[src/rtl/mem_port_arbiter.sv]
// mem_port_arbiter
//
// Shares one single-port synchronous RAM between the core's instruction-fetch
// port and its data (load/store) port. At most one access is granted per
// cycle. The data port wins ties unless fetch has been denied for
// STARVE_LIMIT consecutive cycles. Read data is routed back to the issuing
// port MEM_LATENCY cycles after the grant.
//
// Parameters
//   MEM_LATENCY    cycles from a granted read to mem_rdata_i valid (1..4)
//   STARVE_LIMIT   denied-fetch cycles after which fetch wins a tie (0..15)
//   CONFLICT_INIT  reset/preload value of conflict_cnt_o (0 in normal use)
//
// Ports
//   clk_i, rst_n_i          clock (rising edge), async active-low reset
//   if_req_i/if_addr_i      fetch read request and byte address
//   if_gnt_o                fetch accepted this cycle (combinational)
//   if_rvalid_o/if_rdata_o  fetch read response
//   dm_req_i/dm_we_i        data request, byte strobes (0000 = read)
//   dm_addr_i/dm_wdata_i    data byte address, lane-aligned store data
//   dm_gnt_o                data accepted this cycle (combinational)
//   dm_rvalid_o/dm_rdata_o  data read response
//   mem_en_o/mem_we_o       RAM access strobe and byte write strobes
//   mem_addr_o/mem_wdata_o  RAM byte address and write data
//   mem_rdata_i             RAM read data, MEM_LATENCY cycles after mem_en_o
//   conflict_cnt_o          cycles in which both ports requested (wraps)
module mem_port_arbiter #(
  parameter int unsigned MEM_LATENCY   = 1,
  parameter int unsigned STARVE_LIMIT  = 3,
  parameter logic [31:0] CONFLICT_INIT = 32'h0000_0000
) (
  input  logic        clk_i,
  input  logic        rst_n_i,
  input  logic        if_req_i,
  input  logic [31:0] if_addr_i,
  output logic        if_gnt_o,
  output logic        if_rvalid_o,
  output logic [31:0] if_rdata_o,
  input  logic        dm_req_i,
  input  logic [3:0]  dm_we_i,
  input  logic [31:0] dm_addr_i,
  input  logic [31:0] dm_wdata_i,
  output logic        dm_gnt_o,
  output logic        dm_rvalid_o,
  output logic [31:0] dm_rdata_o,
  output logic        mem_en_o,
  output logic [3:0]  mem_we_o,
  output logic [31:0] mem_addr_o,
  output logic [31:0] mem_wdata_o,
  input  logic [31:0] mem_rdata_i,
  output logic [31:0] conflict_cnt_o
);

  localparam logic [3:0] STARVE_LIM = 4'(STARVE_LIMIT);

  logic [3:0]             starve_cnt;
  logic                   fetch_wins;
  logic                   arb_if;
  logic                   arb_dm;
  logic                   rd_vld;
  logic                   rd_own;
  logic [MEM_LATENCY-1:0] vld_p;
  logic [MEM_LATENCY-1:0] own_p;

  function automatic logic [3:0] sat_inc4(input logic [3:0] v);
    return (v == 4'hF) ? v : v + 4'd1;
  endfunction

  function automatic logic [31:0] wrap_inc32(input logic [31:0] v);
    return v + 32'd1;
  endfunction

  // Arbitration and RAM drive: purely combinational, same cycle as request.
  always_comb begin
    fetch_wins = (starve_cnt >= STARVE_LIM);
    arb_if     = if_req_i & (~dm_req_i | fetch_wins);
    arb_dm     = dm_req_i & ~arb_if;
    // Grants must read low for the whole time reset is held, even before
    // the first clock edge clears the counters.
    if_gnt_o   = arb_if & rst_n_i;
    dm_gnt_o   = arb_dm & rst_n_i;

    mem_en_o    = if_gnt_o | dm_gnt_o;
    mem_we_o    = dm_gnt_o ? dm_we_i : 4'b0000;
    mem_wdata_o = dm_wdata_i;
    if (if_gnt_o)      mem_addr_o = if_addr_i;
    else if (dm_gnt_o) mem_addr_o = dm_addr_i;
    else               mem_addr_o = 32'h0000_0000;

    // Tag for this cycle: only reads produce a response.
    rd_vld = if_gnt_o | (dm_gnt_o & (dm_we_i == 4'b0000));
    rd_own = dm_gnt_o;
  end

  // Fetch-starvation counter: counts consecutive denied fetch cycles.
  always_ff @(posedge clk_i or negedge rst_n_i) begin
    if (!rst_n_i) begin
      starve_cnt <= 4'd0;
    end else if (if_req_i & ~if_gnt_o) begin
      starve_cnt <= sat_inc4(starve_cnt);
    end else begin
      starve_cnt <= 4'd0;
    end
  end

  always_ff @(posedge clk_i or negedge rst_n_i) begin
    if (!rst_n_i) begin
      conflict_cnt_o <= CONFLICT_INIT;
    end else if (if_req_i & dm_req_i) begin
      conflict_cnt_o <= wrap_inc32(conflict_cnt_o);
    end
  end

  // Tag pipeline stage 0 .. MEM_LATENCY-1: valid bits are cleared by reset,
  // which drops reads in flight; owner bits only qualify a valid.
  always_ff @(posedge clk_i or negedge rst_n_i) begin
    if (!rst_n_i) begin
      vld_p <= '0;
    end else begin
      vld_p[0] <= rd_vld;
      for (int i = 1; i < MEM_LATENCY; i++) begin
        vld_p[i] <= vld_p[i-1];
      end
    end
  end

  always_ff @(posedge clk_i) begin
    own_p[0] <= rd_own;
    for (int i = 1; i < MEM_LATENCY; i++) begin
      own_p[i] <= own_p[i-1];
    end
  end

  // Pipeline output: steer the response to its owner.
  always_comb begin
    if_rvalid_o = vld_p[MEM_LATENCY-1] & ~own_p[MEM_LATENCY-1];
    dm_rvalid_o = vld_p[MEM_LATENCY-1] & own_p[MEM_LATENCY-1];
    if_rdata_o  = mem_rdata_i;
    dm_rdata_o  = mem_rdata_i;
  end

endmodule

[config.mk]
export PLATFORM = asap7
export DESIGN_NAME = mem_port_arbiter
export DESIGN_NICKNAME = d
export VERILOG_FILES = /design/src/rtl/mem_port_arbiter.sv
export SDC_FILE = /design/constraint.sdc
export NUM_CORES = 1
export LEC_CHECK = 0
export BUFFER_PORTS_ARGS = -buffer_cell BUFx2_ASAP7_75t_R
export CORE_MARGIN = 2
export CORE_UTILIZATION = 36
export CORNER = TC
export CTS_BUF_LIST = BUFx4_ASAP7_75t_R BUFx8_ASAP7_75t_R BUFx16f_ASAP7_75t_R
export CTS_CLUSTER_SIZE = 40
export DETAILED_ROUTE_END_ITERATION = 8
export PLACE_DENSITY = 0.83
export SYNTH_ARGS = -nofsm -noshare
export SYNTH_HDL_FRONTEND = slang
export SYNTH_SLANG_ARGS = --single-unit
[constraint.sdc]
# times in ps, capacitances in fF
create_clock -name clk_i -period 240 [get_ports clk_i]
set_input_delay 0 -clock clk_i [delete_from_list [all_inputs] [get_ports clk_i]]
set_output_delay 0 -clock clk_i [all_outputs]
set_load 0.5 [all_outputs]
==> results of run 1 <==
## timing repair
action / CTS / global route
cloned: 5 / 0
hold buffers: 8 / 0
setup buffers: 17 / 5
endpoints found under the hold margin: 42 / 0
pin swaps: 25 / 16
setup endpoints to repair: 59 / 62
resized for setup: 40 / 7
## kinds of logic after synthesis
kind of cell	after synthesis
xor gates and xnor gates	31
and+or+nand+nor	73
other	1
AOI/OAI and AO/OA	42
buffers and inverters	148
DFF	38
## cell usage after synthesis
cell type / number
XNOR2x1: 5
OAI21x1: 3
AND2x2: 7
OR3x2: 1
OA211x2: 2
OR5x1: 11
TIEHIx1: 1
AOI211x1: 1
AOI21x1: 2
BUFx6f: 1
DFFHQNx1: 1
DFFASRHQNx1: 37
NAND2x1: 3
XNOR2x2: 26
AO32x1: 32
OR4x1: 22
BUFx2: 109
OR3x1: 16
INVx1: 38
NOR2x1: 9
OA21x2: 1
OR2x2: 4
AO21x1: 1
## final cells by class
type	count	area, sq um
inverters	38	1.66
well taps	76	2.22
flip-flops and latches	38	14.3
clock buffers	6	0.685
multi-input cells	146	17.4
fillers	476	53.1
repair buffers	215	17.6
tie cells	37	1.62
## power by group through the flow
stage               Clock (uW)  Combinational, uW  Sequential [uW]
floorplan                    0                119              207
global placement             0                205              200
detailed placement           0                208              201
CTS                        109                233              197
global route               115                246              198
finish                     109                233              197
## metrics by stage
stage                     utilization  worst slack (ps)  std cells
after floorplan                     -             -33.8        369
after global placement          0.467             -21.5        516
after detailed placement        0.467             -24.3        516
after CTS                       0.505             -34.1        552
after global routing            0.511             -45.1        556
final                           0.511             -32.7        556
## sequential cells by signal, summed over array words and instances, names as in the netlist
name and flops:
starve_cnt 4, conflict_cnt_o 32, own_p 1, vld_p 1
## how the worst min path moves through the flow
stage,from,endpoint,cells past startpoint
floorplan,rst_n_i,conflict_cnt_o[0],0
global placement,dm_wdata_i[10],mem_wdata_o[10],0
detailed placement,dm_wdata_i[10],mem_wdata_o[10],0
CTS,dm_wdata_i[10],mem_wdata_o[10],0
global route,dm_wdata_i[19],mem_wdata_o[19],0
finish,dm_wdata_i[1],mem_wdata_o[1],0
## per-layer routing
metal  track usage  vias to the layer above  wire (microns)  part of all wire
M4          0.0387                      170             227              0.17
M1               -                     1302               -                 -
M7               0                        -               0                 0
M3           0.133                      371             567              0.42
M6         0.00797                        2              11            0.0082
M2           0.138                     1846             412              0.31
M5          0.0303                       45             117             0.088
==> summary.md, run 1 <==
| Metric | Value |
|---|---|
| Crit path buf inv count | 2 |
| TritonCTS clock tree | built |
| Worst Path Arrival | 311 ps |
| Sink Count | 38 |
| Die area | 216 sq um |
| Max-cap viol count | 0 |
| Post-route cell area | 55.4 sq um |
| Clock tree buffer depth | 2 |
| Cell family with most CP delay | simple AND/OR/NAND/NOR gates |
| Instance count on the critical path | 6 |
| TNS Setup | -1509 ps |
| Clock share of power | 0.202 |
| Setup repair after global routing missed its margin | true |
| PD cells | 9730 mW/mm^2 |
| DR vias | 3736 |
| Setup Viol. Count Final | 60 |
| Placed cell area | 50.7 sq um |
| Area leader, netlist | DFFASRHQNx1 |
| Internal cell power | 368 uW |
| First-pass GRT wire length | 1.94 mm |
| Fraction of power spent switching nets | 0.317 |
| DRC | 0 |
| Most common cell after layout, fill and taps aside | BUFx2 |
| Cell Area, Synth | 41.1 sq um |
| CP Max Fanout | 5 |
| Antenna Diode Count | 0 |
| RR Startpoint | conflict_cnt_o[6] |
| Worst-margin pin slew | 158 ps |
| GRT Total Usage | 0.0701 |
| Vias in the first global route | 3442 |
| Pin count of the biggest net entering global routing | 38 |
| Worst Setup SP | conflict_cnt_o[6] |
| Clk pin slew, worst setup/hold paths | 21 ps |
| Worst-path cell chain | OR3x1, OR4x1, BUFx6f, BUFx6f, OR4x1, XNOR2x1 |
| CTS H-tree depth | 2 |
| Share of cells above drive strength 1 | 0.556 |
| CP Launch Type | register |
| Port Buffers | 144 |
| Die Ht | 14.7 microns |
| End point of the critical path | conflict_cnt_o[24] |
| Initial core utilization | 0.379 |
| Synth warn | 1 |
| Top cells by area, synth | DFFASRHQNx1 34%, BUFx2 19%, XNOR2x2 10% |
| Worst slew margin | 0.507 |
| Rows | 38 |
| Synth top area share | 0.341 |
| Compound-cell area share of the yosys netlist | 0.120 |
| Max Slew Vio Count | 0 |
| Combinational Power Share | 0.432 |
| Synth-to-layout area growth | 34.9% |
| Via density per instance | 6.72 |
| Status | finished with violations |
| Routability congestion estimate from global placement | 0.520 |
| Adder-Cell Fraction of Synth Area | 0 |
| Min Hold Slack | 0.0105 ps |
| Layout net count | 617 |
| Sw Pwr | 171 uW |
| Commonest non-fill, non-tap cells in the layout | 128 x BUFx2, 75 x BUFx3, 38 x INVx1 |
| Avg Inst Size Synth | 0.123 sq um |
| XOR/XNOR Fraction of Synth Area | 0.123 |
| Fin Clk Skew | 3.40 ps |
| Peak Freq | 3670 MHz |
| Routed WL | 1.34 mm |
| Synth unique cells | 23 |
| CP Capture Type | register |
| FF-to-FF path depth | 6 |
| Cells after synthesis | 333 |
| Hold Crit Class | in2out |
| Peak supply drop | 4.27 mV |
| Failing checks | setup timing |
| IO Pins | 305 |
| Seq cells post-synth | 38 |
| Critical R2R Capture | conflict_cnt_o[24] |
| Core area | 109 sq um |
| Leakage | 0.0468 uW |
| WL per Instance | 2.40 microns |
| Final hold vios | 0 |
| Worst Path Required | 279 ps |
| TritonCTS Buffers | 5 |
| Final WS setup | -32.7 ps |
| GRT Residual Overflow | 0 |
| Clock latency on the worst-skew pair | 56 ps |
| Initial detailed-routing violation count | 149 |
| Final min period | 273 ps |
| Fin crit share | 1.14 |
| Slowest stage cell on the critical path | DFFASRHQNx1 |
| Critical path type | reg2reg |
| Sequential share of the synthesized area | 0.348 |
| CTS root buf | BUFx4 |
| Worst R2R Setup Slack | -33 ps |
| Largest family of logic cells by synthesized area | buffers and inverters |
| Slowest stage delay, CP | 68 ps |
| Simple-gate share of the synthesized area | 0.171 |
| Number of routed nets with antenna violations | 0 |
| Sequential Power Share | 0.365 |
| DR pass1 iterations | 4 |
| Chip Width | 14.7 microns |
| HPWL Detailed | 1.03 mm |
| Final Total Pwr | 540 uW |
Power figures use the tool's default switching activity.
==> run 2: changes to the inputs <==
--- a/config.mk
+++ b/config.mk
@@ -12,7 +12,9 @@
 export CTS_BUF_LIST = BUFx4_ASAP7_75t_R BUFx8_ASAP7_75t_R BUFx16f_ASAP7_75t_R
 export CTS_CLUSTER_SIZE = 40
 export DETAILED_ROUTE_END_ITERATION = 8
+export HOLD_SLACK_MARGIN = 12.0
 export PLACE_DENSITY = 0.83
+export SKIP_LAST_GASP = 1
 export SYNTH_ARGS = -nofsm -noshare
 export SYNTH_HDL_FRONTEND = slang
 export SYNTH_SLANG_ARGS = --single-unit
==> summary.md, run 2 (synthesis gave the netlist of run 1 again) <==
| Metric | Value |
|---|---|
| Largest register FFs | 32 (unchanged) |
| Via density per instance | 6.68 (was 6.72) |
| Worst Path Required | 240 ps (was 279 ps) |
| Pin count of the biggest net entering global routing | 38 (unchanged) |
| Layout fillers | 471 (was 476) |
| Slowest stage delay, CP | 66 ps (was 68 ps) |
| Setup repair after global routing missed its margin | true (unchanged) |
| Rows | 38 (unchanged) |
| Fraction of power spent switching nets | 0.320 (was 0.317) |
| Cell family with most CP delay | compound AO/OA/AOI/OAI gates (was simple AND/OR/NAND/NOR gates) |
| Final min period | 273 ps (about the same) |
| Initial core utilization | 0.379 (unchanged) |
| Layout net count | 683 (was 617) |
| GRT Residual Overflow | 0 (unchanged) |
| Post-route cell area | 60.0 sq um (was 55.4 sq um) |
| Worst slew margin | 0.510 (was 0.507) |
| Antenna Diode Count | 0 (unchanged) |
| Core Util, Final | 0.552 (was 0.511) |
| Final hold vios | 0 (unchanged) |
| Fin Clk Skew | 3.49 ps (was 3.40 ps) |
| Slowest stage cell on the critical path | DFFASRHQNx1 (unchanged) |
| Share of cells above drive strength 1 | 0.610 (was 0.556) |
| Worst R2R Setup Slack | -31 ps (was -33 ps) |
| Clock share of power | 0.194 (was 0.202) |
| CP Capture Type | primary output (was register) |
| Placed cells | 516 (unchanged) |
| Setup Viol. Count Final | 60 (unchanged) |
| Commonest non-fill, non-tap cells in the layout | 214 x BUFx2, 55 x BUFx3, 38 x INVx1 (was 128 x BUFx2, 75 x BUFx3, 38 x INVx1) |
| Number of routed nets with antenna violations | 0 (unchanged) |
| TNS Setup | -1523 ps (was -1509 ps) |
| First-pass GRT wire length | 2.36 mm (was 1.94 mm) |
| FF-to-FF path depth | 5 (was 6) |
| Crit path buf inv count | 2 (unchanged) |
| RR Startpoint | conflict_cnt_o[10] (was conflict_cnt_o[6]) |
| Routed WL | 1.66 mm (was 1.34 mm) |
| Reg area | 14.3 sq um (unchanged) |
| Core area | 109 sq um (unchanged) |
| CP Max Fanout | 32 (was 5) |
| Sequential Power Share | 0.353 (was 0.365) |
| DR pass1 iterations | 4 (unchanged) |
| Area occupied by multi-input gates | 17.4 sq um (unchanged) |
| Clk pin slew, worst setup/hold paths | 20 ps (was 21 ps) |
| Routability congestion estimate from global placement | 0.520 (unchanged) |
| Chip Width | 14.7 microns (unchanged) |
| CP Launch Type | register (unchanged) |
| Worst-margin pin slew | 157 ps (was 158 ps) |
| Clock latency on the worst-skew pair | 56 ps (about the same) |
| Port Buffers | 144 (unchanged) |
| Sink Count | 38 (unchanged) |
| Die area | 216 sq um (unchanged) |
| Peak Freq | 3660 MHz (was 3670 MHz) |
| Critical path type | reg2out (was reg2reg) |
| Combinational Power Share | 0.453 (was 0.432) |
| HPWL Detailed | 1.03 mm (unchanged) |
| CTS root buf | BUFx4 (unchanged) |
| Placed cell area | 50.7 sq um (unchanged) |
| Non-Filler Instances | 622 (was 556) |
| Worst Hold Depth | 1 (was 0) |
| Fin crit share | 1.14 (about the same) |
| Sw Pwr | 179 uW (was 171 uW) |
| Top flop regs | conflict_cnt_o (32), starve_cnt (4) (unchanged) |
| Status | finished with violations (unchanged) |
| Critical R2R Capture | conflict_cnt_o[31] (was conflict_cnt_o[24]) |
| Hold endpoint | mem_wdata_o[29] (was mem_wdata_o[1]) |
| Die Ht | 14.7 microns (unchanged) |
| Clock tree buffer depth | 2 (unchanged) |
| Vias in the first global route | 3942 (was 3442) |
| PD cells | 9320 mW/mm^2 (was 9730 mW/mm^2) |
| IO Pins | 305 (unchanged) |
| TritonCTS Buffers | 5 (unchanged) |
| Most common cell after layout, fill and taps aside | BUFx2 (unchanged) |
| Leakage | 0.0503 uW (was 0.0468 uW) |
| Min-delay src | dm_wdata_i[29] (was dm_wdata_i[1]) |
| Worst-path cell chain | OAI21x1, OA21x2, BUFx4f, AO32x1, BUFx2 (was OR3x1, OR4x1, BUFx6f, BUFx6f, OR4x1, XNOR2x1) |
| DRC | 0 (unchanged) |
| GRT Total Usage | 0.0861 (was 0.0701) |
| Synth-to-layout area growth | 45.8% (was 34.9%) |
| Initial detailed-routing violation count | 96 (was 149) |
| Internal cell power | 380 uW (was 368 uW) |
| Max Slew Vio Count | 0 (unchanged) |
| Peak supply drop | 4.51 mV (was 4.27 mV) |
| CTS H-tree depth | 2 (unchanged) |
| TritonCTS clock tree | built (unchanged) |
| Worst Path Arrival | 273 ps (was 311 ps) |
| Final WS setup | -33.3 ps (was -32.7 ps) |
| WL per Instance | 2.68 microns (was 2.40 microns) |
| Hold Crit Class | in2out (unchanged) |
| Max-cap viol count | 0 (unchanged) |
| DP Worst Slack | -24.3 ps (unchanged) |
| DR vias | 4152 (was 3736) |
| Failing checks | setup timing (unchanged) |
| Top reg by flops | conflict_cnt_o (unchanged) |
## run 2: through the flow
| stage | hold slack (ps) | total power, uW |
|---|---|---|
| final | 13.7 | 559 |
| after global placement | 0.0104 | 405 |
| after detailed placement | 0.0104 | 409 |
| after global routing | 14.3 | 581 |
| after CTS | 14.1 | 558 |
| after floorplan | -21.2 | 326 |
## run 2: worst max-delay path by stage
stage	start	end	slack, ps	cells after the start
global placement	conflict_cnt_o[11]	conflict_cnt_o[31]	-22	4
floorplan	conflict_cnt_o[1]	conflict_cnt_o[26]	-34	5
finish	starve_cnt[2]	mem_addr_o[8]	-33	5
global route	starve_cnt[0]	mem_addr_o[8]	-48	6
CTS	starve_cnt[0]	mem_addr_o[14]	-34	6
detailed placement	conflict_cnt_o[11]	conflict_cnt_o[31]	-24	4
## run 2: final cells by class
cell class / instances / share of cell area
repair buffers: 281 / 0.369
multi-input cells: 146 / 0.290
flip-flops and latches: 38 / 0.239
well taps: 76 / 0.0370
inverters: 38 / 0.0277
tie cells: 37 / 0.0270
clock buffers: 6 / 0.0114
## run 2: worst register-to-register path: stages (launching register included)
cell and delay (ps):
DFFASRHQNx1 71, BUFx3 28, OR4x1 36, OR4x1 48
OR4x1 43, XNOR2x2 30
## run 2: what timing repair did
| item | CTS | global route |
|---|---|---|
| setup endpoints to repair | 59 | 62 |
| setup buffers | 17 | 5 |
| cloned | 5 | 0 |
| pin swaps | 23 | 16 |
| gates resized for setup | 20 | 7 |
| endpoints found under the hold margin | 138 | 0 |
| hold buffers | 74 | 0 |
## run 2: layer usage
metal,wire [microns],track usage,vias to the layer above
M1,-,-,1433
M2,496,0.162,2026
M3,692,0.162,528
M4,291,0.0533,165
M5,184,0.0481,0
M6,0,0,0
M7,0,0,-
## run 2: power groups by stage
stage                     sequential (uW)  combinational, uW  clock (uW)
final                                 197                253         108
after CTS                             197                252         109
after global routing                  198                268         115
after detailed placement              201                208           0
after global placement                200                205           0
after floorplan                       207                119           0
==> run 3: changes to the inputs <==
--- a/config.mk
+++ b/config.mk
@@ -14,6 +14,7 @@
 export DETAILED_ROUTE_END_ITERATION = 8
 export HOLD_SLACK_MARGIN = 12.0
 export PLACE_DENSITY = 0.83
+export REMOVE_ABC_BUFFERS = 1
 export SKIP_LAST_GASP = 1
 export SYNTH_ARGS = -nofsm -noshare
 export SYNTH_HDL_FRONTEND = slang
==> summary.md, run 3 (synthesis gave the netlist of run 1 again) <==
| Metric | Value |
|---|---|
| Status | finished with violations (unchanged) |
| Failing checks | setup timing (unchanged) |
| Initial detailed-routing violation count | 165 (was 96) |
| Fin crit share | 1.18 (was 1.14) |
| Die area | 216 sq um (unchanged) |
| Clock share of power | 0.206 (was 0.194) |
| M3 wire length | 925 microns (was 692 microns) |
| DRC | 0 (unchanged) |
| Chip Width | 14.7 microns (unchanged) |
| Slowest stage cell on the critical path | DFFASRHQNx1 (unchanged) |
| Routed WL | 2.54 mm (was 1.66 mm) |
| HPWL Detailed | 2.15 mm (was 1.03 mm) |
| Clock tree buffer depth | 2 (unchanged) |
| Commonest non-fill, non-tap cells in the layout | 220 x BUFx2, 55 x BUFx3, 38 x INVx1 (was 214 x BUFx2, 55 x BUFx3, 38 x INVx1) |
| Antenna Diode Count | 0 (unchanged) |
| Worst slew margin | 0.645 (was 0.510) |
| Worst Path Required | 240 ps (about the same) |
| Clk pin slew, worst setup/hold paths | 23 ps (was 20 ps) |
| Worst-margin pin slew | 114 ps (was 157 ps) |
| Pin count of the biggest net entering global routing | 37 (was 38) |
| Slowest stage delay, CP | 68 ps (was 66 ps) |
| Sink Count | 38 (unchanged) |
| Top reg by flops | conflict_cnt_o (unchanged) |
| FF-to-FF path depth | 5 (unchanged) |
| M4 WL | 628 microns (was 291 microns) |
| DR pass1 iterations | 4 (unchanged) |
| Layout net count | 684 (was 683) |
| Post-route cell area | 59.5 sq um (was 60.0 sq um) |
| Via density per instance | 7.00 (was 6.68) |
| CP Capture Type | primary output (unchanged) |
| Peak supply drop | 4.95 mV (was 4.51 mV) |
| GRT Total Usage | 0.135 (was 0.0861) |
| Setup Viol. Count Final | 61 (was 60) |
| CTS root buf | BUFx4 (unchanged) |
| CP Launch Type | register (unchanged) |
| WL per Instance | 4.07 microns (was 2.68 microns) |
| Initial core utilization | 0.379 (unchanged) |
| IO Pins | 305 (unchanged) |
| Placed cell area | 51.0 sq um (was 50.7 sq um) |
| Rows | 38 (unchanged) |
| Combinational Power Share | 0.458 (was 0.453) |
| Most common cell after layout, fill and taps aside | BUFx2 (unchanged) |
| Die Ht | 14.7 microns (unchanged) |
| Setup repair after global routing missed its margin | true (unchanged) |
| Core area | 109 sq um (unchanged) |
| Routability congestion estimate from global placement | 0.629 (was 0.520) |
| Sw Pwr | 200 uW (was 179 uW) |
| Internal cell power | 383 uW (was 380 uW) |
| PD cells | 9790 mW/mm^2 (was 9320 mW/mm^2) |
| Clock latency on the worst-skew pair | 58 ps (was 56 ps) |
| Final WS setup | -44.2 ps (was -33.3 ps) |
| Worst Path Arrival | 284 ps (was 273 ps) |
| Fin Clk Skew | 4.62 ps (was 3.49 ps) |
| GRT Residual Overflow | 0 (unchanged) |
| Share of cells above drive strength 1 | 0.607 (was 0.610) |
| TritonCTS Buffers | 5 (unchanged) |
| Fraction of power spent switching nets | 0.343 (was 0.320) |
| Max-cap viol count | 0 (unchanged) |
| Sequential Power Share | 0.336 (was 0.353) |
| Largest register FFs | 32 (unchanged) |
| Min Hold Slack | 14.4 ps (was 13.7 ps) |
| CP Max Fanout | 5 (was 32) |
| TritonCTS clock tree | built (unchanged) |
| First-pass GRT wire length | 3.25 mm (was 2.36 mm) |
| Max Slew Vio Count | 0 (unchanged) |
| CTS H-tree depth | 2 (unchanged) |
| Number of routed nets with antenna violations | 0 (unchanged) |
| Final hold vios | 0 (unchanged) |
| TNS Setup | -1836 ps (was -1523 ps) |
| Worst-path cell chain | OAI21x1, OA21x2, NOR2x2, BUFx3, AO32x1, BUFx2 (was OAI21x1, OA21x2, BUFx4f, AO32x1, BUFx2) |
| DR vias | 4373 (was 4152) |
| DRT M2 WL | 596 microns (was 496 microns) |
| Synth-to-layout area growth | 44.8% (was 45.8%) |
| Hold Crit Class | in2out (unchanged) |
| Leakage | 0.0492 uW (was 0.0503 uW) |
| Peak Freq | 3520 MHz (was 3660 MHz) |
| Port Buffers | 144 (unchanged) |
| Critical path type | reg2out (unchanged) |
| Final min period | 284 ps (was 273 ps) |
| Worst Hold Depth | 1 (unchanged) |
| Top flop regs | conflict_cnt_o (32), starve_cnt (4) (unchanged) |
| Vias in the first global route | 4129 (was 3942) |
run 3: power by group through the flow:
stage / clock [uW] / combinational, uW / sequential, uW
global route: 127 / 278 / 197
global placement: 0 / 207 / 200
floorplan: 0 / 89.4 / 207
CTS: 120 / 258 / 195
finish: 120 / 267 / 196
detailed placement: 0 / 210 / 201
run 3: stage by stage:
step,total power (uW),instances,setup slack (ps),utilization
floorplan,297,259,-61.6,-
global placement,407,520,-28.3,0.470
detailed placement,411,520,-33.7,0.470
CTS,573,620,-40.1,0.542
global route,602,625,-50.1,0.548
finish,583,625,-44.2,0.548
run 3: what timing repair did:
action / in CTS / in global routing
hold endpoints to repair: 103 / 0
gates resized for setup: 7 / 6
setup endpoints to repair: 60 / 62
pin swaps: 27 / 18
gates cloned: 5 / 0
hold buffers: 76 / 0
setup buffers: 11 / 5
run 3: per-layer routing:
metal,track usage,vias to the layer above
M7,0,-
M6,0.0305,4
M5,0.107,25
M4,0.157,193
M3,0.216,543
M2,0.188,2169
M1,-,1439
run 3: final timing paths:
path	start	slack (ps)	to
max	starve_cnt[1]	-44	mem_addr_o[19]
min	dm_wdata_i[9]	14	mem_wdata_o[9]
max reg2reg	conflict_cnt_o[2]	-31	conflict_cnt_o[12]
min reg2reg	conflict_cnt_o[30]	75	conflict_cnt_o[30]
max in group asynchronous	rst_n_i	102	conflict_cnt_o[17]
min in group asynchronous	rst_n_i	24	vld_p
run 3: critical path, delay by kind of cell, from the launching register on:
family	cells	cell delay, ps
buffers and inverters	2	50
and+or+nand+nor	1	21
DFF	1	68
AOI/OAI and AO/OA	3	86
run 3: final cells by class:
| cell class | instances | area (sq um) |
|---|---|---|
| flip-flops and latches | 38 | 14.3 |
| clock inverters | 2 | 0.146 |
| repair buffers | 282 | 21.8 |
| tie cells | 37 | 1.62 |
| inverters | 38 | 1.66 |
| multi-input cells | 146 | 17.1 |
| fillers | 538 | 49.1 |
| clock buffers | 6 | 0.685 |
| well taps | 76 | 2.22 |
